This design was run with a modified .lib file in place of the original IHP SG13G2 PDK's. Gate delays, capacitances and power were changed (see the excerpt below), so these are not the results of the original IHP SG13G2. The PDK's .lef, .gds and wire RC files are unchanged.

File: src/rtl/button_pkg.sv
// Shared types, board timing defaults and a counter-width helper for the
// push-button / switch input conditioner.
// Latency: n/a (package). Backpressure: n/a (package).
// Contents: edge_mode_t, rep_state_t, DEF_* timing constants, cnt_width().
package button_pkg;

  // Which debounced transitions produce an event pulse.
  typedef enum logic [1:0] {
    EDGE_RISE,
    EDGE_FALL,
    EDGE_BOTH
  } edge_mode_t;

  // Per-channel auto-repeat state.
  typedef enum logic [1:0] {
    IDLE,
    DELAY,
    REPEAT
  } rep_state_t;

  // Timing defaults for the 50 MHz board clock.
  localparam int CLK_HZ              = 50_000_000;
  localparam int DEF_SYNC_STAGES     = 2;
  localparam int DEF_DEBOUNCE_CYCLES = 50_000;      // 1 ms
  localparam int DEF_REPEAT_DELAY    = 25_000_000;  // 500 ms
  localparam int DEF_REPEAT_PERIOD   = 5_000_000;   // 100 ms

  // Bits needed to hold 0..max_val; never less than one bit so that a
  // counter whose terminal value is 0 still has a legal declaration.
  function automatic int cnt_width(input int max_val);
    if (max_val < 1) begin
      return 1;
    end
    return $clog2(max_val + 1);
  endfunction

endpackage

File: src/rtl/button_channel.sv
// One input channel: synchroniser, debouncer, edge detector and optional
// hold-to-auto-repeat. level_o moves SYNC_STAGES+DEBOUNCE_CYCLES-1 edges after
// the sampling edge (counting that edge), pulse_o is registered alongside it.
// Backpressure: none; every accepted event is a single-cycle pulse.
//
// Ports:
//   clk            system clock
//   reset          synchronous, active-high reset
//   in_i           raw asynchronous input, active high
//   level_o        debounced level
//   pulse_o        one-cycle event pulse (edge or auto-repeat)
//   repeat_flag_o  high with pulse_o when the pulse is an auto-repeat
module button_channel
  import button_pkg::*;
#(
  parameter int         SYNC_STAGES     = DEF_SYNC_STAGES,
  parameter int         DEBOUNCE_CYCLES = DEF_DEBOUNCE_CYCLES,
  parameter edge_mode_t EDGE_MODE       = EDGE_RISE,
  parameter int         REPEAT_EN       = 0,
  parameter int         REPEAT_DELAY    = DEF_REPEAT_DELAY,
  parameter int         REPEAT_PERIOD   = DEF_REPEAT_PERIOD
) (
  input  logic clk,
  input  logic reset,
  input  logic in_i,
  output logic level_o,
  output logic pulse_o,
  output logic repeat_flag_o
);

  // ---------------------------------------------------------------------
  // Parameter legality
  // ---------------------------------------------------------------------
  if (SYNC_STAGES < 2) begin : g_bad_sync
    $error("button_channel: SYNC_STAGES must be >= 2");
  end
  if (DEBOUNCE_CYCLES < 1) begin : g_bad_debounce
    $error("button_channel: DEBOUNCE_CYCLES must be >= 1");
  end
  if (REPEAT_EN != 0 && REPEAT_EN != 1) begin : g_bad_repeat_en
    $error("button_channel: REPEAT_EN must be 0 or 1");
  end
  if (REPEAT_DELAY < 1) begin : g_bad_delay
    $error("button_channel: REPEAT_DELAY must be >= 1");
  end
  if (REPEAT_PERIOD < 1) begin : g_bad_period
    $error("button_channel: REPEAT_PERIOD must be >= 1");
  end

  // ---------------------------------------------------------------------
  // Counter sizing. Both counters clear on their terminal value, so they
  // only ever need to reach (limit - 1).
  // ---------------------------------------------------------------------
  localparam int DB_W   = cnt_width(DEBOUNCE_CYCLES - 1);
  localparam int RP_MAX = ((REPEAT_DELAY > REPEAT_PERIOD) ? REPEAT_DELAY : REPEAT_PERIOD) - 1;
  localparam int RC_W   = cnt_width(RP_MAX);

  localparam logic [DB_W-1:0] DB_LAST  = DB_W'(DEBOUNCE_CYCLES - 1);
  localparam logic [RC_W-1:0] DLY_LAST = RC_W'(REPEAT_DELAY - 1);
  localparam logic [RC_W-1:0] PER_LAST = RC_W'(REPEAT_PERIOD - 1);

  localparam bit RISE_EN = (EDGE_MODE == EDGE_RISE) || (EDGE_MODE == EDGE_BOTH);
  localparam bit FALL_EN = (EDGE_MODE == EDGE_FALL) || (EDGE_MODE == EDGE_BOTH);

  // ---------------------------------------------------------------------
  // State
  // ---------------------------------------------------------------------
  logic [SYNC_STAGES-1:0] sync_q, sync_d;
  logic                   level_q, level_d;
  logic [DB_W-1:0]        db_cnt_q, db_cnt_d;
  logic                   pulse_q, pulse_d;
  logic                   flag_q, flag_d;
  rep_state_t             state_q, state_d;
  logic [RC_W-1:0]        rcnt_q, rcnt_d;

  logic sync_s;     // synchronised input
  logic flip;       // debounced level changes on this edge
  logic rise;
  logic fall;
  logic rep_fire;   // auto-repeat pulse on this edge

  // ---------------------------------------------------------------------
  // Synchroniser and debouncer
  // ---------------------------------------------------------------------
  always_comb begin
    sync_d   = {sync_q[SYNC_STAGES-2:0], in_i};
    sync_s   = sync_q[SYNC_STAGES-1];
    level_d  = level_q;
    db_cnt_d = '0;
    flip     = 1'b0;

    // Any cycle where the synchronised value agrees with the accepted level
    // restarts the count, so only an unbroken run of disagreement flips it.
    if (sync_s != level_q) begin
      if (db_cnt_q == DB_LAST) begin
        flip    = 1'b1;
        level_d = sync_s;
      end else begin
        db_cnt_d = db_cnt_q + DB_W'(1);
      end
    end

    rise = flip & sync_s;
    fall = flip & ~sync_s;
  end

  // ---------------------------------------------------------------------
  // Auto-repeat FSM (next state)
  // ---------------------------------------------------------------------
  always_comb begin
    state_d  = state_q;
    rcnt_d   = rcnt_q;
    rep_fire = 1'b0;

    if (REPEAT_EN != 0) begin
      case (state_q)
        IDLE: begin
          // Only a debounced press arms the timer; level=1 straight out of
          // reset is not a press.
          if (rise) begin
            state_d = DELAY;
            rcnt_d  = '0;
          end
        end
        DELAY: begin
          // A release wins over a coincident terminal count.
          if (fall) begin
            state_d = IDLE;
            rcnt_d  = '0;
          end else if (rcnt_q == DLY_LAST) begin
            rep_fire = 1'b1;
            state_d  = REPEAT;
            rcnt_d   = '0;
          end else begin
            rcnt_d = rcnt_q + RC_W'(1);
          end
        end
        REPEAT: begin
          if (fall) begin
            state_d = IDLE;
            rcnt_d  = '0;
          end else if (rcnt_q == PER_LAST) begin
            rep_fire = 1'b1;
            rcnt_d   = '0;
          end else begin
            rcnt_d = rcnt_q + RC_W'(1);
          end
        end
        default: begin
          state_d = IDLE;
          rcnt_d  = '0;
        end
      endcase
    end
  end

  // ---------------------------------------------------------------------
  // Output pulse. A repeat can never coincide with a rise (repeats only fire
  // while the level is already high), so the flag marks repeats exactly.
  // ---------------------------------------------------------------------
  always_comb begin
    pulse_d = (rise & RISE_EN) | (fall & FALL_EN) | rep_fire;
    flag_d  = rep_fire;
  end

  // ---------------------------------------------------------------------
  // Registers
  // ---------------------------------------------------------------------
  always_ff @(posedge clk) begin
    if (reset) begin
      sync_q   <= '1;
      level_q  <= 1'b1;
      db_cnt_q <= '0;
      pulse_q  <= 1'b0;
      flag_q   <= 1'b0;
      state_q  <= IDLE;
      rcnt_q   <= '0;
    end else begin
      sync_q   <= sync_d;
      level_q  <= level_d;
      db_cnt_q <= db_cnt_d;
      pulse_q  <= pulse_d;
      flag_q   <= flag_d;
      state_q  <= state_d;
      rcnt_q   <= rcnt_d;
    end
  end

  assign level_o       = level_q;
  assign pulse_o       = pulse_q;
  assign repeat_flag_o = flag_q;

endmodule

File: src/rtl/button_conditioner.sv
// N independent push-button / switch conditioners (sync, debounce, edge
// detect, optional auto-repeat). Latency per channel as in button_channel.
// Backpressure: none; events are single-cycle pulses.
//
// Ports:
//   clk          system clock
//   reset        synchronous, active-high reset
//   in           raw asynchronous inputs, active high
//   level        debounced level per channel
//   pulse        one-cycle event pulse per channel
//   repeat_flag  high with pulse[i] when that pulse is an auto-repeat
module button_conditioner
  import button_pkg::*;
#(
  parameter int         N               = 4,
  parameter int         SYNC_STAGES     = DEF_SYNC_STAGES,
  parameter int         DEBOUNCE_CYCLES = DEF_DEBOUNCE_CYCLES,
  parameter edge_mode_t EDGE_MODE       = EDGE_RISE,
  parameter int         REPEAT_EN       = 0,
  parameter int         REPEAT_DELAY    = DEF_REPEAT_DELAY,
  parameter int         REPEAT_PERIOD   = DEF_REPEAT_PERIOD
) (
  input  logic         clk,
  input  logic         reset,
  input  logic [N-1:0] in,
  output logic [N-1:0] level,
  output logic [N-1:0] pulse,
  output logic [N-1:0] repeat_flag
);

  if (N < 1) begin : g_bad_n
    $error("button_conditioner: N must be >= 1");
  end

  for (genvar i = 0; i < N; i++) begin : g_ch
    button_channel #(
      .SYNC_STAGES     (SYNC_STAGES),
      .DEBOUNCE_CYCLES (DEBOUNCE_CYCLES),
      .EDGE_MODE       (EDGE_MODE),
      .REPEAT_EN       (REPEAT_EN),
      .REPEAT_DELAY    (REPEAT_DELAY),
      .REPEAT_PERIOD   (REPEAT_PERIOD)
    ) u_ch (
      .clk           (clk),
      .reset         (reset),
      .in_i          (in[i]),
      .level_o       (level[i]),
      .pulse_o       (pulse[i]),
      .repeat_flag_o (repeat_flag[i])
    );
  end

endmodule

File: config.mk
export PLATFORM = ihp-sg13g2
export DESIGN_NAME = button_conditioner
export DESIGN_NICKNAME = d
export VERILOG_FILES = /design/src/rtl/button_pkg.sv /design/src/rtl/button_channel.sv /design/src/rtl/button_conditioner.sv
export SDC_FILE = /design/constraint.sdc
export NUM_CORES = 1
export LEC_CHECK = 0
export ABC_AREA = 0
export BUFFER_PORTS_ARGS = -buffer_cell sg13g2_buf_2
export CORE_AREA = 25 25 159 129
export DETAILED_ROUTE_END_ITERATION = 8
export DIE_AREA = 0 0 184 154
export LIB_FILES = /design/modified/sg13g2_stdcell_typ_1p20V_25C.lib
export PLACE_DENSITY = 0.73
export SYNTH_ARGS = -nofsm -noshare
export SYNTH_HDL_FRONTEND = slang
export SYNTH_SLANG_ARGS = --single-unit
File: constraint.sdc
create_clock -name clk -period 1.6 [get_ports clk]
set_clock_uncertainty 0.1 [all_clocks]
set_input_delay 0.08 -clock clk [delete_from_list [all_inputs] [get_ports clk]]
set_output_delay 0.08 -clock clk [all_outputs]
set_load 0.02 [all_outputs]
File: ihp-sg13g2_excerpts/config.mk
# Some lines of ihp-sg13g2/config.mk
# The design's config.mk overrides what is set with ?=.
export DONT_USE_CELLS += \
sg13g2_lgcp_1 \
sg13g2_sighold \
sg13g2_slgcp_1 \
sg13g2_dfrbp_2
export CORE_MARGIN ?= 17.5
export PLACE_DENSITY ?= 0.65
export MIN_ROUTING_LAYER    ?= Metal2
export MAX_ROUTING_LAYER    ?= Metal5
File: ihp-sg13g2_excerpts/tech.lef
# Some lines of ihp-sg13g2/lef/sg13g2_tech.lef
LAYER Metal1
  TYPE ROUTING ;
  DIRECTION HORIZONTAL ;
  PITCH 0.42 ;
  WIDTH 0.16 ;
END Metal1
LAYER Metal2
  TYPE ROUTING ;
  DIRECTION VERTICAL ;
  PITCH 0.48 ;
  WIDTH 0.20 ;
END Metal2
LAYER Metal3
  TYPE ROUTING ;
  DIRECTION HORIZONTAL ;
  PITCH 0.42 ;
  WIDTH 0.20 ;
END Metal3
LAYER Metal4
  TYPE ROUTING ;
  DIRECTION VERTICAL ;
  PITCH 0.48 ;
  WIDTH 0.20 ;
END Metal4
LAYER Metal5
  TYPE ROUTING ;
  DIRECTION HORIZONTAL ;
  PITCH 0.42 ;
  WIDTH 0.20 ;
END Metal5
# Some lines of ihp-sg13g2/lef/sg13g2_stdcell.lef
SITE CoreSite
  CLASS CORE ;
  SIZE 0.48 BY 3.78 ;
END CoreSite
File: ihp-sg13g2_excerpts/setRC.tcl
# Some lines of ihp-sg13g2/setRC.tcl
# kohm/um and pF/um, for estimates until the routed wires are extracted.
set_layer_rc -layer Metal2 -resistance 2.53519E-03 -capacitance 1.69121E-04
set_layer_rc -layer Metal3 -resistance 1.54329E-03 -capacitance 1.82832E-04
set_layer_rc -layer Metal4 -resistance 6.31424E-04 -capacitance 1.66454E-04
set_layer_rc -layer Metal5 -resistance 6.84051E-04 -capacitance 8.57431E-05
set_wire_rc -signal -resistance 2.07259E-03 -capacitance 1.73072E-04
set_wire_rc -clock -resistance 2.48603E-03 -capacitance 1.44812E-04
File: ihp-sg13g2_excerpts/modified/cells.lib
/* modified .lib (not the original values) */
/* An excerpt, not the whole library; the values are the modified ones that the flow read. Cells:
   for some kinds of gate, the type with the most instances after synthesis of the first run. It
   also covers part of the worst setup path after synthesis of the first run. Some of that path's
   arcs have their delay table, with only the index points near the path's slews and loads. Further
   tables are examples, with their first few index points only. Other cells, attributes and tables
   are omitted. */
/* /design/modified/sg13g2_stdcell_typ_1p20V_25C.lib (modified) */
library (sg13g2_stdcell_typ_1p20V_25C) {
  delay_model : table_lookup;
  capacitive_load_unit (1,pf);
  leakage_power_unit : "1pW";
  time_unit : "1ns";
  voltage_unit : "1V";
  nom_voltage : 1.2;
  power_lut_template (POWER_7x7ds1) {
    variable_1 : input_transition_time;
    variable_2 : total_output_net_capacitance;
  }
  lu_table_template (TIMING_DELAY_7x7ds1) {
    variable_1 : input_net_transition;
    variable_2 : total_output_net_capacitance;
  }
  power_lut_template (passive_POWER_7x1ds1) {
    variable_1 : input_transition_time;
  }
  cell (sg13g2_a21oi_1) {
    area : 9.072;
    cell_leakage_power : 191.177;
    pin (Y) {
      direction : "output";
      function : "!((A1*A2)+B1)";
      timing () {
        related_pin : "A1";
        timing_sense : negative_unate;
        timing_type : combinational;
        cell_rise (TIMING_DELAY_7x7ds1) {
          index_1 ("0.0186, 0.0966");
          index_2 ("0.001, 0.0234, 0.039");
          values ( \
            "0.0567613, 0.216231, 0.325171", \
            "0.0879038, 0.255506, 0.364959" \
          );
        }
      }
    }
    pin (A1) {
      direction : "input";
      capacitance : 0.00232072;
      rise_capacitance : 0.00229916;
      fall_capacitance : 0.00234228;
    }
    pin (A2) {
      direction : "input";
      capacitance : 0.00234811;
      rise_capacitance : 0.00238378;
      fall_capacitance : 0.00231243;
    }
    pin (B1) {
      direction : "input";
      capacitance : 0.00221628;
      rise_capacitance : 0.00227058;
      fall_capacitance : 0.002162;
    }
  }
  cell (sg13g2_and4_1) {
    area : 14.5152;
    cell_leakage_power : 191.405;
    pin (X) {
      direction : "output";
      function : "(A*B*C*D)";
      timing () {
        related_pin : "A";
        timing_sense : positive_unate;
        timing_type : combinational;
        cell_rise (TIMING_DELAY_7x7ds1) {
          index_1 ("0.0186, 0.0966");
          index_2 ("0.001, 0.0234, 0.039");
          values ( \
            "0.0830616, 0.143555, 0.176819", \
            "0.105018, 0.166011, 0.199217" \
          );
        }
      }
    }
    pin (A) {
      direction : "input";
      capacitance : 0.00191951;
      rise_capacitance : 0.00190868;
      fall_capacitance : 0.00193034;
    }
    pin (B) {
      direction : "input";
      capacitance : 0.00202159;
      rise_capacitance : 0.00204951;
      fall_capacitance : 0.00199366;
    }
    pin (C) {
      direction : "input";
      capacitance : 0.00201786;
      rise_capacitance : 0.00205333;
      fall_capacitance : 0.0019824;
    }
    pin (D) {
      direction : "input";
      capacitance : 0.00202431;
      rise_capacitance : 0.00206742;
      fall_capacitance : 0.0019812;
    }
  }
  cell (sg13g2_buf_1) {
    area : 7.2576;
    cell_leakage_power : 163.269;
    pin (X) {
      direction : "output";
      function : "A";
    }
    pin (A) {
      direction : "input";
      capacitance : 0.00192388;
      rise_capacitance : 0.00194882;
      fall_capacitance : 0.00189894;
    }
  }
  cell (sg13g2_buf_8) {
    area : 23.5872;
    pin (X) {
      direction : "output";
      function : "A";
      timing () {
        related_pin : "A";
        timing_sense : positive_unate;
        timing_type : combinational;
        cell_rise (TIMING_DELAY_7x7ds1) {
          index_1 ("0.174, 0.3294");
          index_2 ("0.001, 0.1872");
          values ( \
            "0.0851587, 0.139864", \
            "0.110768, 0.168687" \
          );
        }
      }
    }
    pin (A) {
      direction : "input";
      capacitance : 0.00728091;
      rise_capacitance : 0.00740252;
      fall_capacitance : 0.00715931;
    }
  }
  cell (sg13g2_dfrbpq_1) {
    area : 48.9888;
    cell_leakage_power : 587.093;
    pin (Q) {
      direction : "output";
      function : "IQ";
      timing () {
        related_pin : "CLK";
        timing_sense : non_unate;
        timing_type : rising_edge;
        cell_fall (TIMING_DELAY_7x7ds1) {
          index_1 ("0.0186, 0.0966, 0.174");
          index_2 ("0.001, 0.0234");
          values ( \
            "0.189771, 0.257215", \
            "0.23603, 0.303629", \
            "0.267128, 0.334692" \
          );
        }
      }
    }
    pin (CLK) {
      direction : "input";
      capacitance : 0.00249271;
      rise_capacitance : 0.00267242;
      fall_capacitance : 0.00228306;
      internal_power () {
        rise_power (passive_POWER_7x1ds1) {
          index_1 ("0.0186, 0.0966");
          values ( \
            "0.00916884, 0.00884821" \
          );
        }
      }
    }
    pin (D) {
      direction : "input";
      capacitance : 0.00127766;
      rise_capacitance : 0.00126858;
      fall_capacitance : 0.00128675;
    }
    pin (RESET_B) {
      direction : "input";
      capacitance : 0.00457799;
      rise_capacitance : 0.00458693;
      fall_capacitance : 0.00457054;
    }
    ff (IQ,IQN) {
      clear : "RESET_B'";
      clocked_on : "CLK";
      next_state : "D";
    }
  }
  cell (sg13g2_inv_1) {
    area : 5.4432;
    cell_leakage_power : 56.7029;
    pin (Y) {
      direction : "output";
      function : "!(A)";
      timing () {
        related_pin : "A";
        timing_sense : negative_unate;
        timing_type : combinational;
        cell_rise (TIMING_DELAY_7x7ds1) {
          index_1 ("0.0186, 0.0966, 0.174");
          index_2 ("0.001, 0.0234, 0.039");
          values ( \
            "0.0148066, 0.0611258, 0.0922586", \
            "0.02868, 0.0917129, 0.124086", \
            "0.0356107, 0.115942, 0.152091" \
          );
        }
      }
    }
    pin (A) {
      direction : "input";
      capacitance : 0.00298215;
      rise_capacitance : 0.00303597;
      fall_capacitance : 0.00292834;
    }
  }
  cell (sg13g2_nand3_1) {
    area : 9.072;
    cell_leakage_power : 114.212;
    pin (Y) {
      direction : "output";
      function : "!(A*B*C)";
    }
    pin (A) {
      direction : "input";
      capacitance : 0.0025054;
      rise_capacitance : 0.00253669;
      fall_capacitance : 0.00247411;
    }
    pin (B) {
      direction : "input";
      capacitance : 0.00261826;
      rise_capacitance : 0.00270997;
      fall_capacitance : 0.00252654;
    }
    pin (C) {
      direction : "input";
      capacitance : 0.00259188;
      rise_capacitance : 0.00269722;
      fall_capacitance : 0.00248654;
    }
  }
  cell (sg13g2_nand4_1) {
    area : 10.8864;
    pin (Y) {
      direction : "output";
      function : "!(A*B*C*D)";
      timing () {
        related_pin : "D";
        timing_sense : negative_unate;
        timing_type : combinational;
        cell_fall (TIMING_DELAY_7x7ds1) {
          index_1 ("0.0966, 0.174");
          index_2 ("0.001, 0.0234");
          values ( \
            "0.14252, 0.37988", \
            "0.165715, 0.410601" \
          );
        }
      }
    }
    pin (A) {
      direction : "input";
      capacitance : 0.0024978;
      rise_capacitance : 0.00252515;
      fall_capacitance : 0.00247043;
    }
    pin (B) {
      direction : "input";
      capacitance : 0.002619;
      rise_capacitance : 0.00270307;
      fall_capacitance : 0.00253491;
    }
    pin (C) {
      direction : "input";
      capacitance : 0.00263529;
      rise_capacitance : 0.00273043;
      fall_capacitance : 0.00254016;
    }
    pin (D) {
      direction : "input";
      capacitance : 0.00260943;
      rise_capacitance : 0.0027155;
      fall_capacitance : 0.00250336;
    }
  }
  cell (sg13g2_nor2_1) {
    area : 7.2576;
    cell_leakage_power : 128.531;
    pin (Y) {
      direction : "output";
      function : "!(A+B)";
      internal_power () {
        related_pin : "B";
        rise_power (POWER_7x7ds1) {
          index_1 ("0.0186, 0.0966");
          index_2 ("0.001, 0.0234, 0.039");
          values ( \
            "0.00169615, 0.0020134, 0.00201531", \
            "0.00163281, 0.00182107, 0.00184804" \
          );
        }
      }
    }
    pin (A) {
      direction : "input";
      capacitance : 0.00206766;
      rise_capacitance : 0.00204828;
      fall_capacitance : 0.00208704;
    }
    pin (B) {
      direction : "input";
      capacitance : 0.00198496;
      rise_capacitance : 0.00203508;
      fall_capacitance : 0.00193483;
    }
  }
  cell (sg13g2_nor4_2) {
    area : 21.7728;
    pin (Y) {
      direction : "output";
      function : "!(A+B+C+D)";
      timing () {
        related_pin : "A";
        timing_sense : negative_unate;
        timing_type : combinational;
        cell_rise (TIMING_DELAY_7x7ds1) {
          index_1 ("0.0186, 0.0966");
          index_2 ("0.001, 0.0468, 0.078");
          values ( \
            "0.124548, 0.432448, 0.638953", \
            "0.153059, 0.461574, 0.668821" \
          );
        }
      }
    }
    pin (A) {
      direction : "input";
      capacitance : 0.00391604;
      rise_capacitance : 0.0038708;
      fall_capacitance : 0.00396127;
    }
    pin (B) {
      direction : "input";
      capacitance : 0.00388767;
      rise_capacitance : 0.00387587;
      fall_capacitance : 0.00389946;
    }
    pin (C) {
      direction : "input";
      capacitance : 0.003857;
      rise_capacitance : 0.0038761;
      fall_capacitance : 0.0038379;
    }
    pin (D) {
      direction : "input";
      capacitance : 0.0037631;
      rise_capacitance : 0.0038887;
      fall_capacitance : 0.0036375;
    }
  }
  cell (sg13g2_o21ai_1) {
    area : 9.072;
    cell_leakage_power : 129.173;
    pin (Y) {
      direction : "output";
      function : "!((A1+A2)*B1)";
      timing () {
        related_pin : "A1";
        timing_sense : negative_unate;
        timing_type : combinational;
        cell_rise (TIMING_DELAY_7x7ds1) {
          index_1 ("0.174, 0.3294");
          index_2 ("0.001, 0.0234");
          values ( \
            "0.0888295, 0.221337", \
            "0.10934, 0.260926" \
          );
        }
      }
    }
    pin (A1) {
      direction : "input";
      capacitance : 0.00350641;
      rise_capacitance : 0.00360275;
      fall_capacitance : 0.00341008;
    }
    pin (A2) {
      direction : "input";
      capacitance : 0.00347422;
      rise_capacitance : 0.00366864;
      fall_capacitance : 0.00327981;
    }
    pin (B1) {
      direction : "input";
      capacitance : 0.00333802;
      rise_capacitance : 0.0034316;
      fall_capacitance : 0.00324443;
    }
  }
  cell (sg13g2_or2_1) {
    area : 9.072;
    cell_leakage_power : 106.852;
    pin (X) {
      direction : "output";
      function : "(A+B)";
      timing () {
        related_pin : "A";
        timing_sense : positive_unate;
        timing_type : combinational;
        cell_rise (TIMING_DELAY_7x7ds1) {
          index_1 ("0.0186, 0.0966");
          index_2 ("0.001, 0.0234");
          values ( \
            "0.052421, 0.113777", \
            "0.0869833, 0.148826" \
          );
        }
      }
    }
    pin (A) {
      direction : "input";
      capacitance : 0.0017775;
      rise_capacitance : 0.0017707;
      fall_capacitance : 0.0017843;
    }
    pin (B) {
      direction : "input";
      capacitance : 0.00165393;
      rise_capacitance : 0.00169125;
      fall_capacitance : 0.00161659;
    }
  }
  cell (sg13g2_tiehi) {
    area : 7.2576;
    cell_leakage_power : 54.0015;
    pin (L_HI) {
      direction : "output";
      function : "1";
    }
  }
  cell (sg13g2_xnor2_1) {
    area : 14.5152;
    cell_leakage_power : 260.988;
    pin (Y) {
      direction : "output";
      function : "!(A^B)";
      timing () {
        related_pin : "A";
        timing_sense : non_unate;
        timing_type : combinational;
        cell_rise (TIMING_DELAY_7x7ds1) {
          index_1 ("0.0186, 0.0966, 0.174");
          index_2 ("0.001, 0.0234, 0.039");
          values ( \
            "0.0669072, 0.22929, 0.339907", \
            "0.100783, 0.268857, 0.379921", \
            "0.121828, 0.303031, 0.415055" \
          );
        }
      }
      internal_power () {
        related_pin : "B";
        rise_power (POWER_7x7ds1) {
          index_1 ("0.0186, 0.0966");
          index_2 ("0.001, 0.0234, 0.039");
          values ( \
            "0.00588645, 0.00586198, 0.00572844", \
            "0.00563693, 0.00575359, 0.00572524" \
          );
        }
      }
    }
    pin (A) {
      direction : "input";
      capacitance : 0.00387904;
      rise_capacitance : 0.00390194;
      fall_capacitance : 0.00385613;
    }
    pin (B) {
      direction : "input";
      capacitance : 0.00351093;
      rise_capacitance : 0.00352563;
      fall_capacitance : 0.00349624;
    }
  }
}
# results with the modified .lib
Word level (Yosys, flattened, before mapping) --
Cells that the tools add are included. Widths: inputs -> output; s select.
Cells by class: add/subtract/negate cells 4, equal/unequal tests 8, multiplexer cells 8, bitwise operators 8, reductions and logical operators 8
Operators by type and width (count):
- $add 16x1->16 const B | 4
- $eq 16x16->1 const B | 4
- $reduce_or 3->1 | 4
- $mux 1 | 8
- $reduce_and 2->1 | 4
- $and 1x1->1 | 4
- $ne 1x1->1 | 4
- $not 1->1 | 4
Storage, ports and cells: register bits 80, output and inout bits 12, logic and storage cells 52

Depth between registers and ports, before layout --
Gate-level depths: netlist of the first run.
word-level depth 4, depth in mapped cells 6, depth with buffers taken out 4

Hierarchy --
A second synthesis of the first run with hierarchy kept.
Second synthesis, totals: cell total of the unflattened synthesis 388, area total of the unflattened synthesis 7032.6 um^2
Modules (own cells, without submodules):
- button_channel | instances 4, cells each 97, area each 1758.2 um^2, seq. area each 979.8 um^2

Worst setup path after synthesis of the first run --
OpenSTA, ideal clock, no wires.
kind flip-flop to flip-flop, start register g_ch[1].u_ch.db_cnt_q[7], end register g_ch[1].u_ch.db_cnt_q[13], arrival time 0.968 ns, data required time 1.352 ns, path slack 0.383 ns, cell stages (with the launch flop) 6, buffers on the path 1, clock period less this slack 1.217 ns, cells stage by stage dfrbpq_1 nor4_2 nand4_1 o21ai_1 buf_8 nor2_2
On the way: word-level cells in the longest chain between the ends 2
Ends and longest elaborated chain:
- start: declaration | RTL line button_channel.sv:70 | logic [DB_W-1:0] db_cnt_q, db_cnt_d;
- start signal: assignment | RTL line button_channel.sv:181 | db_cnt_q <= db_cnt_d;
- branches (longest 2 deep; another with $add 16x1->16)
Several ways; the timed one is not identified. A chain may end at the register's enable or synchronous reset.

Final worst setup path of the first run --
start register g_ch[2].u_ch.db_cnt_q[7], end register g_ch[2].u_ch.db_cnt_q[1]
On the way: word-level cells in the longest chain between the ends 2
Ends and longest elaborated chain:
- start: declaration | RTL line button_channel.sv:70
- start signal: assignment | RTL line button_channel.sv:181
- $eq 16x16->1 | RTL line button_channel.sv:95 | if (db_cnt_q == DB_LAST) begin
- $reduce_or 3->1 (no source line)
Every way passes these cells.

The excerpt's cells in the synthesized netlist of the first run --
Instances and area:
- dfrbpq_1 | count 80, area 3919.1 um^2
- nor2_1 | count 51, area 370.1 um^2
- xnor2_1 | count 44, area 638.7 um^2
- nand3_1 | count 22, area 199.6 um^2
- nand4_1 | count 21, area 228.6 um^2
- buf_1 | count 19, area 137.9 um^2
- inv_1 | count 17, area 92.5 um^2
- or2_1 | count 14, area 127.0 um^2
- o21ai_1 | count 10, area 90.7 um^2
- a21oi_1 | count 5, area 45.4 um^2
- buf_8 | count 2, area 47.2 um^2
- nor4_2 | count 2, area 43.5 um^2
- and4_1 | count 2, area 29.0 um^2
- tiehi | count 1, area 7.3 um^2
- other types (15) | count 107, area 1143.1 um^2
- total | count 397, area 7119.7 um^2

Worst setup path after synthesis of the first run, arc by arc --
OpenSTA, ideal clock, no wires.
Start of the path: kind flip-flop to flip-flop, launch clock arrival 0.0000 ns
Arcs:
- dfrbpq_1 | pins CLK -> Q, edge in and out rise -> fall, slew at the input 0.0000 ns, output load 0.0177 pF, arc delay 0.2291 ns
- nor4_2 | pins A -> Y, edge in and out fall -> rise, slew at the input 0.0768 ns, output load 0.0027 pF, arc delay 0.1574 ns
- nand4_1 | pins D -> Y, edge in and out rise -> fall, slew at the input 0.0996 ns, output load 0.0106 pF, arc delay 0.2455 ns
- o21ai_1 | pins A1 -> Y, edge in and out fall -> rise, slew at the input 0.2008 ns, output load 0.0199 pF, arc delay 0.2070 ns
- buf_8 | pins A -> X, edge in and out rise -> rise, slew at the input 0.1858 ns, output load 0.0392 pF, arc delay 0.0984 ns
- nor2_2 | pins A -> Y, edge in and out rise -> fall, slew at the input 0.0288 ns, output load 0.0013 pF, arc delay 0.0306 ns
At the end point: arrival time 0.9680 ns, data required time 1.3515 ns, path slack 0.3835 ns

# results with the modified .lib
==> flow_summary.toml, run 1 <==
[run_status]
status = "finished with violations"
violations = "max-fanout violations"

[clock_network]
clockRootBuffer = "buf_4"
h-tree-depth = 4
clk_path_buf_depth = 2
cts_tree = "done"
path_clk_slew_ns = 0.02
cts_buffers = 17
clk_latency_ns = 0.21
clock-sinks = 80

[sta]
fanout_violations = 1
setup_viol = 0
setup_tns_ns = 0
slew_headroom_pct = 86.80
fmaxAchievable_ghz = 0.6654
fin_ws_ns = 0.09720
finalHoldViolations = 0
drv_slew = 0
fin_crit_sh_pct = 93.93
rsz0062_at_grt = "false"
worstMarginPinSlew_ns = 0.3311
fin_crit_ns = 1.503

[critical_path]
cp-start-kind = "flop"
crit_arrival_ns = 1.47
critPathCaptureType = "flop"
crit_fanout = 8
reg2reg_depth = 5
critPathKind = "reg -> reg"
r2r-start = "g_ch[2].u_ch.db_cnt_q[7]"
cp.required_ns = 1.57
r2r-end = "g_ch[2].u_ch.db_cnt_q[1]"
reg2reg_slack_ns = 0.1

[logic_synthesis]
synth_seq_cells = 80
synth_comb_area_leader = "simple AND/OR/NAND/NOR gates"
synth-xor-area-share_pct = 12.03
synth_cell_types = 29
yosysWarnings = 1
synthCells = 397
synthTopCellsByArea = "dfrbpq_1 55%, xnor2_1 9.0%, nor2_1 5.2%, nor4_1 3.5%, nand4_1 3.2%"
syn-cell-area_um2 = 7120
yosysSeqAreaShare_pct = 55.05
synth-simple-area-share_pct = 26.25
synth_compound_area_share_pct = 2.446
synth_top_area_share_pct = 55.05
post_synth_mux_area_share_pct = 0
synth_top_cell_by_area = "dfrbpq_1"
syn_area_per_cell_um2 = 17.93

[detailed_routing]
postRouteAntennaNets = 0
route.detailed.drc = 0
vias_per_cell = 5.460
drtIter0Drc = 192
dr.pass1.iters = 4
vias = 2801
drt_wl_total_mm = 9.748
wl_per_cell_um = 19.00

[finish]
diodes = 0
seq_area_um2 = 3919
multi_input_area_um2 = 2899
area_growth_pct = 16.13
nFillCells = 697
drive_above_1_share_pct = 10.72
final_cell_mix = "80 x dfrbpq_1, 80 x tiehi, 51 x nor2_1, 44 x xnor2_1, 23 x nor4_1"
finalNetCount = 521

[die]
core_area_um2 = 13620
pin_count = 18
n_tap_cell = 0
num_rows = 27
fp.dieW_um = 184
initial_core_util_pct = 52.28
dieArea_um2 = 28340
die_height_um = 154

[placed_design]
place.gp.congestion = 0.4812
dpl.hpwl_mm = 7.286
numPortBuffers = 13
pre_cts_ws_ns = 0.1294

[global_route]
grt_usage_pct = 4.936
antenna_found_initial = 0
grt_first_pass_wirelength_mm = 16.26
gr-total-overflow = 0
grt_max_degree = 17
grt_pass1_vias = 2802

[pwr]
p_leak_nw = 372.5
power_mw = 3.386
power_density_nw_per_um2 = 409.5
vdd_drop_max_uv = 6705

[worst_hold_path]
hold_end = "g_ch[3].u_ch.pulse_o"
hold_path.class = "in -> reg"
hold_depth = 3
hp-start = "reset"

[flow_run]
maxCapViolations = 0
kinds of logic (layout without fill, tap and decap cells):
family | count (synthesis) | after routing
xor gates and xnor gates | 59 | 59
AOI/OAI and AO/OA | 18 | 18
buffers and inverters | 39 | 73
and+or+nand+nor | 199 | 199
DFF | 80 | 80
other | 2 | 84
report_power, final:
| group | internal, mW | total [mW] | switching [mW] |
|---|---|---|---|
| logic | 0.0167 | 0.0566 | 0.0398 |
| registers | 2.24 | 2.24 | 0.00435 |
| clock network | 0.641 | 1.09 | 0.448 |
area by class of cell:
type	instances	area share (%)
inverter	17	1.119
sequential	80	47.40
tie	84	7.373
clock buffer	17	4.740
timing repair buffer	39	4.301
multi-input combinational	276	35.07
stage by stage:
step	hold slack, ns	utilization [%]	area [µm²]	instances
final	0.1520	60.71	8268	513
after global routing	0.1422	60.71	8268	513
after CTS	0.1433	60.54	8245	510
after detailed placement	0.1184	57.06	7771	488
after global placement	0.1173	57.06	7771	488
after floorplan	0.05262	-	7715	479
cell usage after synthesis:
cell and number:
buf_1 19, dfrbpq_1 80, a21oi_1 5, nand2b_1 7
and2_1 2, buf_8 2, nand4_1 21, nand2_1 16
nor4_1 23, and4_1 2, or2_1 14, nand3_1 22
tiehi 1, nor2b_1 1, xnor2_1 44, inv_1 17
or3_2 1, or3_1 5, nor4_2 2, buf_2 1
and3_1 1, nor2_2 20, o21ai_1 10, a21o_1 3
tielo 1, nor3_1 10, nor2_1 51, or4_1 1
xor2_1 15
registers in the layout (all words and copies together), names as in the netlist:
name / count
g_ch.u_ch.pulse_o: 4
g_ch.u_ch.db_cnt_q: 64
g_ch.u_ch.sync_q: 8
g_ch.u_ch.level_o: 4
worst max path at each step:
stage,from,endpoint,slack [ns],cells after the start
after global routing,g_ch[2].u_ch.db_cnt_q[7],g_ch[2].u_ch.db_cnt_q[7],0.04,5
after detailed placement,g_ch[2].u_ch.db_cnt_q[7],g_ch[2].u_ch.db_cnt_q[3],0.13,5
after global placement,g_ch[1].u_ch.db_cnt_q[7],g_ch[1].u_ch.db_cnt_q[5],0.19,5
after floorplan,g_ch[1].u_ch.db_cnt_q[7],g_ch[1].u_ch.db_cnt_q[13],0.38,5
final,g_ch[2].u_ch.db_cnt_q[7],g_ch[2].u_ch.db_cnt_q[1],0.1,5
after CTS,g_ch[1].u_ch.db_cnt_q[7],g_ch[1].u_ch.db_cnt_q[7],0.11,5
metal layers:
metal	routed length, µm	track usage (%)	vias to the layer above
Metal1	-	-	1546
Metal2	5401	12.59	1207
Metal3	4110	7.613	48
Metal4	237	0.09482	0
Metal5	0	0	-
worst max-delay path, stage by stage (launching register included):
cell      delay [ns]
dfrbpq_1        0.25
nor4_2          0.17
nand4_1         0.32
o21ai_1         0.34
buf_2           0.14
nor2_1          0.04
timing repair:
item | CTS | global route
setup endpoints to repair | 0 | 13
resized for setup | 0 | 0
endpoints found under the hold margin | 6 | 0
setup buffers | 0 | 3
hold buffers | 5 | 0
Power figures use the tool's default switching activity.
==> run 2: changes to the inputs <==
Settings changed: CTS_BUF_LIST from default to sg13g2_buf_8.
# results with the modified .lib
==> run 2 against run 1 <==
The run still ends with max-fanout violations unresolved; cell count did not move; clock power barely moved; global-route usage barely moved; first-iteration DRC count rose by 5.2%; worst setup slack barely moved; critical path depth did not move; die area did not move; register-to-register slack barely moved; fmax barely moved; critical endpoint unchanged.
==> flow_summary.toml, run 2 (synthesis results as in run 1) <==
[flow_run]
maxCapViolations = 0

[critical_path]
r2r-start = "g_ch[2].u_ch.db_cnt_q[7]"
cp_slowest_cell = "o21ai_1"
cp-start-kind = "flop"
reg2reg_slack_ns = 0.1
crit_family = "simple AND/OR/NAND/NOR gates"
r2r-end = "g_ch[2].u_ch.db_cnt_q[1]"
crit_chain = "nor4_2 > nand4_1 > o21ai_1 > buf_2 > nor2_1"
critPathKind = "reg -> reg"
cp.required_ns = 1.50
worstSetupStartpoint = "g_ch[2].u_ch.db_cnt_q[7]"
critPathBufInv = 1
crit_arrival_ns = 1.40
slowest_delay_ns = 0.34
critPathCaptureType = "flop"
crit_fanout = 8
reg2reg_depth = 5

[sta]
fin_crit_sh_pct = 93.91
fanout_violations = 1
drv_slew = 0
slew_headroom_pct = 86.80
setup_tns_ns = 0
worstMarginPinSlew_ns = 0.3311
fin_crit_ns = 1.503
finalHoldViolations = 0
fin_ws_ns = 0.09737
rsz0062_at_grt = "false"
fmaxAchievable_ghz = 0.6655
setup_viol = 0

[worst_hold_path]
hold_path.class = "reg -> reg"
hp-start = "g_ch[0].u_ch.sync_q[0]"
hold_end = "g_ch[0].u_ch.sync_q[1]"
hold_depth = 1

[clock_network]
clk_latency_ns = 0.14
cts_buffers = 17
clockRootBuffer = "buf_8"
cts_tree = "done"
h-tree-depth = 4
clock-sinks = 80
clk_path_buf_depth = 2
cts_resized = 0
path_clk_slew_ns = 0.02

[detailed_routing]
vias = 2799
route.detailed.drc = 0
drt_wl_total_mm = 9.727
vias_per_cell = 5.456
dr.pass1.iters = 4
wl_per_cell_um = 18.96
drtIter0Drc = 202
postRouteAntennaNets = 0

[pwr]
power_mw = 3.413
vdd_drop_max_uv = 5111
p_leak_nw = 372.7
power_density_nw_per_um2 = 412.3

[finish]
top_regs = "g_ch.u_ch.db_cnt_q: 64 flops, g_ch.u_ch.sync_q: 8 flops"
diodes = 0
final_cell_mix = "80 x dfrbpq_1, 80 x tiehi, 51 x nor2_1, 44 x xnor2_1, 23 x nor4_1"
drive_above_1_share_pct = 10.72
largest_reg_flops = 64
area_growth_pct = 16.26
finalNetCount = 521
nFillCells = 695
final_util_pct = 60.78
layoutNonFillerInstCount = 513
regMostFlops = "g_ch.u_ch.db_cnt_q"

[global_route]
grt_pass1_vias = 2802
antenna_found_initial = 0
grt_max_degree = 17
grt_first_pass_wirelength_mm = 16.26
grt_usage_pct = 4.947
gr-total-overflow = 0

[die]
dieArea_um2 = 28340
pin_count = 18
initial_core_util_pct = 52.28
die_height_um = 154
num_rows = 27
n_tap_cell = 0
core_area_um2 = 13620
fp.dieW_um = 184

[run_status]
violations = "max-fanout violations"
status = "finished with violations"

[placed_design]
numPortBuffers = 13
pre_cts_ws_ns = 0.1294
dpl.hpwl_mm = 7.286
dp.cells = 488
place.gp.congestion = 0.4812
run 2: what timing repair did:
item / CTS / global route
hold endpoints to repair: 5 / 0
hold buffers: 5 / 0
setup endpoints to repair: 0 / 13
setup buffers: 0 / 3
run 2: worst max-delay path by stage:
stage	end	cells after the start
floorplan	g_ch[1].u_ch.db_cnt_q[13]	5
global placement	g_ch[1].u_ch.db_cnt_q[5]	5
detailed placement	g_ch[2].u_ch.db_cnt_q[3]	5
CTS	g_ch[1].u_ch.db_cnt_q[7]	5
global route	g_ch[2].u_ch.db_cnt_q[7]	5
finish	g_ch[2].u_ch.db_cnt_q[1]	5
run 2: final cells by class:
| class | instances | area [µm²] | share of cell area [%] |
|---|---|---|---|
| Multi-Input combinational cell | 276 | 2899 | 35.03 |
| Clock buffer | 17 | 401.0 | 4.844 |
| Tie cell | 84 | 609.6 | 7.365 |
| Sequential cell | 80 | 3919 | 47.35 |
| Timing Repair Buffer | 39 | 355.6 | 4.296 |
| Inverter | 17 | 92.53 | 1.118 |
run 2: worst register-to-register path, delay by kind of cell, from the launching register on:
kind            cells  stage delay [ns]
compound gates      1             0.34
flops               1             0.25
simple gates        3             0.53
buf+inv             1             0.14
run 2: layer usage:
metal	global-route usage (%)	routed length (µm)
Metal2	12.59	5411
Metal3	7.650	4093
Metal4	0.09482	222
Metal5	0	0
run 2: per-stage QoR:
| step | area (µm²) | hold WS (ns) |
|---|---|---|
| after global placement | 7771 | 0.1173 |
| after detailed placement | 7771 | 0.1184 |
| final | 8277 | 0.2223 |
| after CTS | 8254 | 0.2163 |
| after global routing | 8277 | 0.2191 |
| after floorplan | 7715 | 0.05262 |
run 2: where the power goes:
group	internal, mW	total (mW)	switching, mW
Clock	0.667	1.12	0.448
Combinational	0.0167	0.0564	0.0396
Sequential	2.24	2.24	0.00437
Total	2.92	3.41	0.492
==> run 3: changes to the inputs <==
Settings changed: ABC_AREA 0 to 1, CORE_AREA 25 25 159 129 to 25 25 155 126, DIE_AREA 0 0 184 154 to 0 0 180 151, SKIP_CTS_REPAIR_TIMING from default to 1, SLEW_MARGIN from default to 20.
# results with the modified .lib
==> run 3 against run 2 <==
The run still ends with max-fanout violations unresolved; critical path depth rose by 7; cell count unchanged; die area fell by 4.1%; core utilization is 1.5 points higher; critical path type unchanged; synthesized area is 6.0% lower; design area down 4.6%; largest cell class unchanged; count of clock-buffer cells in the layout stayed put; synthesized cell count fell by 0.50%; worst hold slack lost 0.0076 ns; non-clock buffer count is 6 lower; fmax shrank 0.67%.
==> flow_summary.toml, run 3 <==
[critical_path]
slowest_delay_ns = 0.23
crit_family = "simple AND/OR/NAND/NOR gates"
crit_path_frequent_cell = "nand2_2"
crit_fanout = 4
cp-start-kind = "flop"
critPathKind = "reg -> reg"
critPathBufInv = 1
worstSetupStartpoint = "g_ch[3].u_ch.db_cnt_q[0]"
cp_slowest_cell = "dfrbpq_1"
crit_chain = "nand2_2 > nor2b_2 > nand2_2 > nor2b_2 > nand2_2 > nor4_2 > and3_1 > and3_2 > nand2_2 > inv_1 > nor2_2 > nor2_2"
critPathCaptureType = "flop"
cp.required_ns = 1.50
crit_arrival_ns = 1.41
r2r-start = "g_ch[3].u_ch.db_cnt_q[0]"

[detailed_routing]
maxUsedRoutingLayer = "Metal4"
route.detailed.drc = 0
drtIter0Drc = 155
dr.pass1.iters = 4
postRouteAntennaNets = 0
wl_metal4_um = 85
wl_metal2_mm = 4.963
wl_metal3_mm = 3.978
drt_wl_total_mm = 9.026
vias_per_cell = 5.372
wl_per_cell_um = 17.59
vias = 2756

[global_route]
antenna_found_initial = 0
gr-total-overflow = 0
grt_max_degree = 17
grt_usage_pct = 4.765
grt_pass1_vias = 2763
grt_first_pass_wirelength_mm = 15.08

[placed_design]
pre_cts_ws_ns = 0.1600
place.gp.congestion = 0.4578
dp.cells = 485
dpl.hpwl_mm = 6.827
numPortBuffers = 13

[finish]
diodes = 0
top_regs = "g_ch.u_ch.db_cnt_q: 64 flops, g_ch.u_ch.sync_q: 8 flops"
finalNetCount = 521
largest_reg_flops = 64
area_growth_pct = 18.09
nFillCells = 646
drive_above_1_share_pct = 8.187
final_cell_mix = "80 x dfrbpq_1, 80 x tiehi, 73 x nor2_1, 47 x inv_1, 38 x nor3_1"
regMostFlops = "g_ch.u_ch.db_cnt_q"
layoutNonFillerInstCount = 513

[die]
fp.dieW_um = 180
initial_core_util_pct = 52.72
num_rows = 26
n_tap_cell = 0
pin_count = 18
core_area_um2 = 12690
die_height_um = 151
dieArea_um2 = 27180

[sta]
setup_viol = 0
slew_headroom_pct = 84.36
worstMarginPinSlew_ns = 0.3922
fin_crit_sh_pct = 94.54
fmaxAchievable_ghz = 0.6611
finalHoldViolations = 0
fanout_violations = 1
setup_tns_ns = 0
fin_crit_ns = 1.513
fin_ws_ns = 0.08731
drv_slew = 0

[pwr]
pwr-share-comb_pct = 1.6
switchingPower_uw = 489.9
vdd_drop_max_uv = 5512
swShare_pct = 14.38
power_density_nw_per_um2 = 431.4
seqPwrFrac_pct = 65.7
clockPowerShare_pct = 32.6
p_int_mw = 2.918
p_leak_nw = 339.3

[run_status]
status = "finished with violations"
violations = "max-fanout violations"

[worst_hold_path]
hp-start = "g_ch[0].u_ch.sync_q[0]"
hold_path.class = "reg -> reg"

[clock_network]
h-tree-depth = 4
clockRootBuffer = "buf_8"
path_clk_slew_ns = 0.02
clk_path_buf_depth = 2
cts_buffers = 17
cts_tree = "done"
clk_latency_ns = 0.15
clock-sinks = 80

[flow_run]
maxCapViolations = 0

[logic_synthesis]
synthTopCellsByArea = "dfrbpq_1 59%, nor2_1 7.9%, and3_1 5.9%, nor3_1 5.2%, o21ai_1 4.2%"
synth_top_area_share_pct = 58.58
syn-cell-area_um2 = 6690
synthCells = 395
synthMostInstantiatedCell = "dfrbpq_1"
yosysWarnings = 1
yosysSeqAreaShare_pct = 58.58
synth_seq_cells = 80
synthTopCellsByCount = "80 x dfrbpq_1, 73 x nor2_1, 47 x inv_1, 38 x nor3_1"
synth_top_cell_by_area = "dfrbpq_1"
synth_ff_type = "dfrbpq_1"
synth_cell_types = 26
syn_area_per_cell_um2 = 16.94
run 3: cell count changes after synthesis, sizes merged, moves of 6 or more:
cell,before,now
nor3,10,38
buf,22,14
nor2b,1,9
xor2,15,3
nand3,22,3
or2,14,0
or3,6,0
o21ai,10,31
and3,1,32
inv,17,47
nand4,21,1
xnor2,44,1
run 3: cell families after synthesis:
family | Yosys count | synth area share (%)
simple gates | 213 | 29.78
flops | 80 | 58.58
buf+inv | 61 | 5.343
compound gates | 32 | 4.394
xor+xnor | 4 | 0.8679
mux | 3 | 0.8137
other cells | 2 | 0.2170
run 3: worst register-to-register path, delay by kind of cell, from the launching register on:
kind          cells  stage delay [ns]
simple gates     11             0.98
buf+inv           1             0.04
flops             1             0.23
run 3: path summary, 6_finish.rpt:
path,end,cells past startpoint,slack (ns)
setup / recovery,g_ch[3].u_ch.db_cnt_q[15],12,0.09
hold / removal,g_ch[0].u_ch.sync_q[1],2,0.21
setup reg to reg,g_ch[3].u_ch.db_cnt_q[15],12,0.09
hold reg to reg,g_ch[0].u_ch.sync_q[1],2,0.21
run 3: layout make-up:
type	instances	area [µm²]	share of cell area, %
flip-flops and latches	80	3919	49.61
multi-input cells	252	2406	30.45
tie cells	84	609.6	7.717
clock buffers	17	401.0	5.076
repair buffers	33	308.4	3.904
inverters	47	255.8	3.238
run 3: power groups by stage:
stage | logic (mW) | registers (mW) | clock network (mW)
finish | 0.0550 | 2.24 | 1.11
global route | 0.0648 | 2.24 | 1.22
CTS | 0.0453 | 2.24 | 1.14
detailed placement | 0.0452 | 2.25 | 0
global placement | 0.0441 | 2.25 | 0
floorplan | 0.0355 | 2.25 | 0
run 3: metal layers:
layer   vias up  global-route usage, %
Metal1     1530                      -
Metal3       36                  7.646
Metal5        -                      0
Metal4        0                      0
Metal2     1190                  12.01
run 3: per-stage QoR:
| stage | utilization, % | area (µm²) | power [mW] | hold slack [ns] |
|---|---|---|---|---|
| 2_1_floorplan | - | 7285 | 2.288 | 0.05164 |
| 3_3_place_gp | 58.05 | 7366 | 2.297 | 0.1348 |
| 3_5_place_dp | 58.05 | 7366 | 2.299 | 0.1366 |
| 4_1_cts | 61.21 | 7767 | 3.428 | -0.01809 |
| 5_1_grt | 62.25 | 7900 | 3.528 | 0.2318 |
| 6_report | 62.25 | 7900 | 3.408 | 0.2147 |
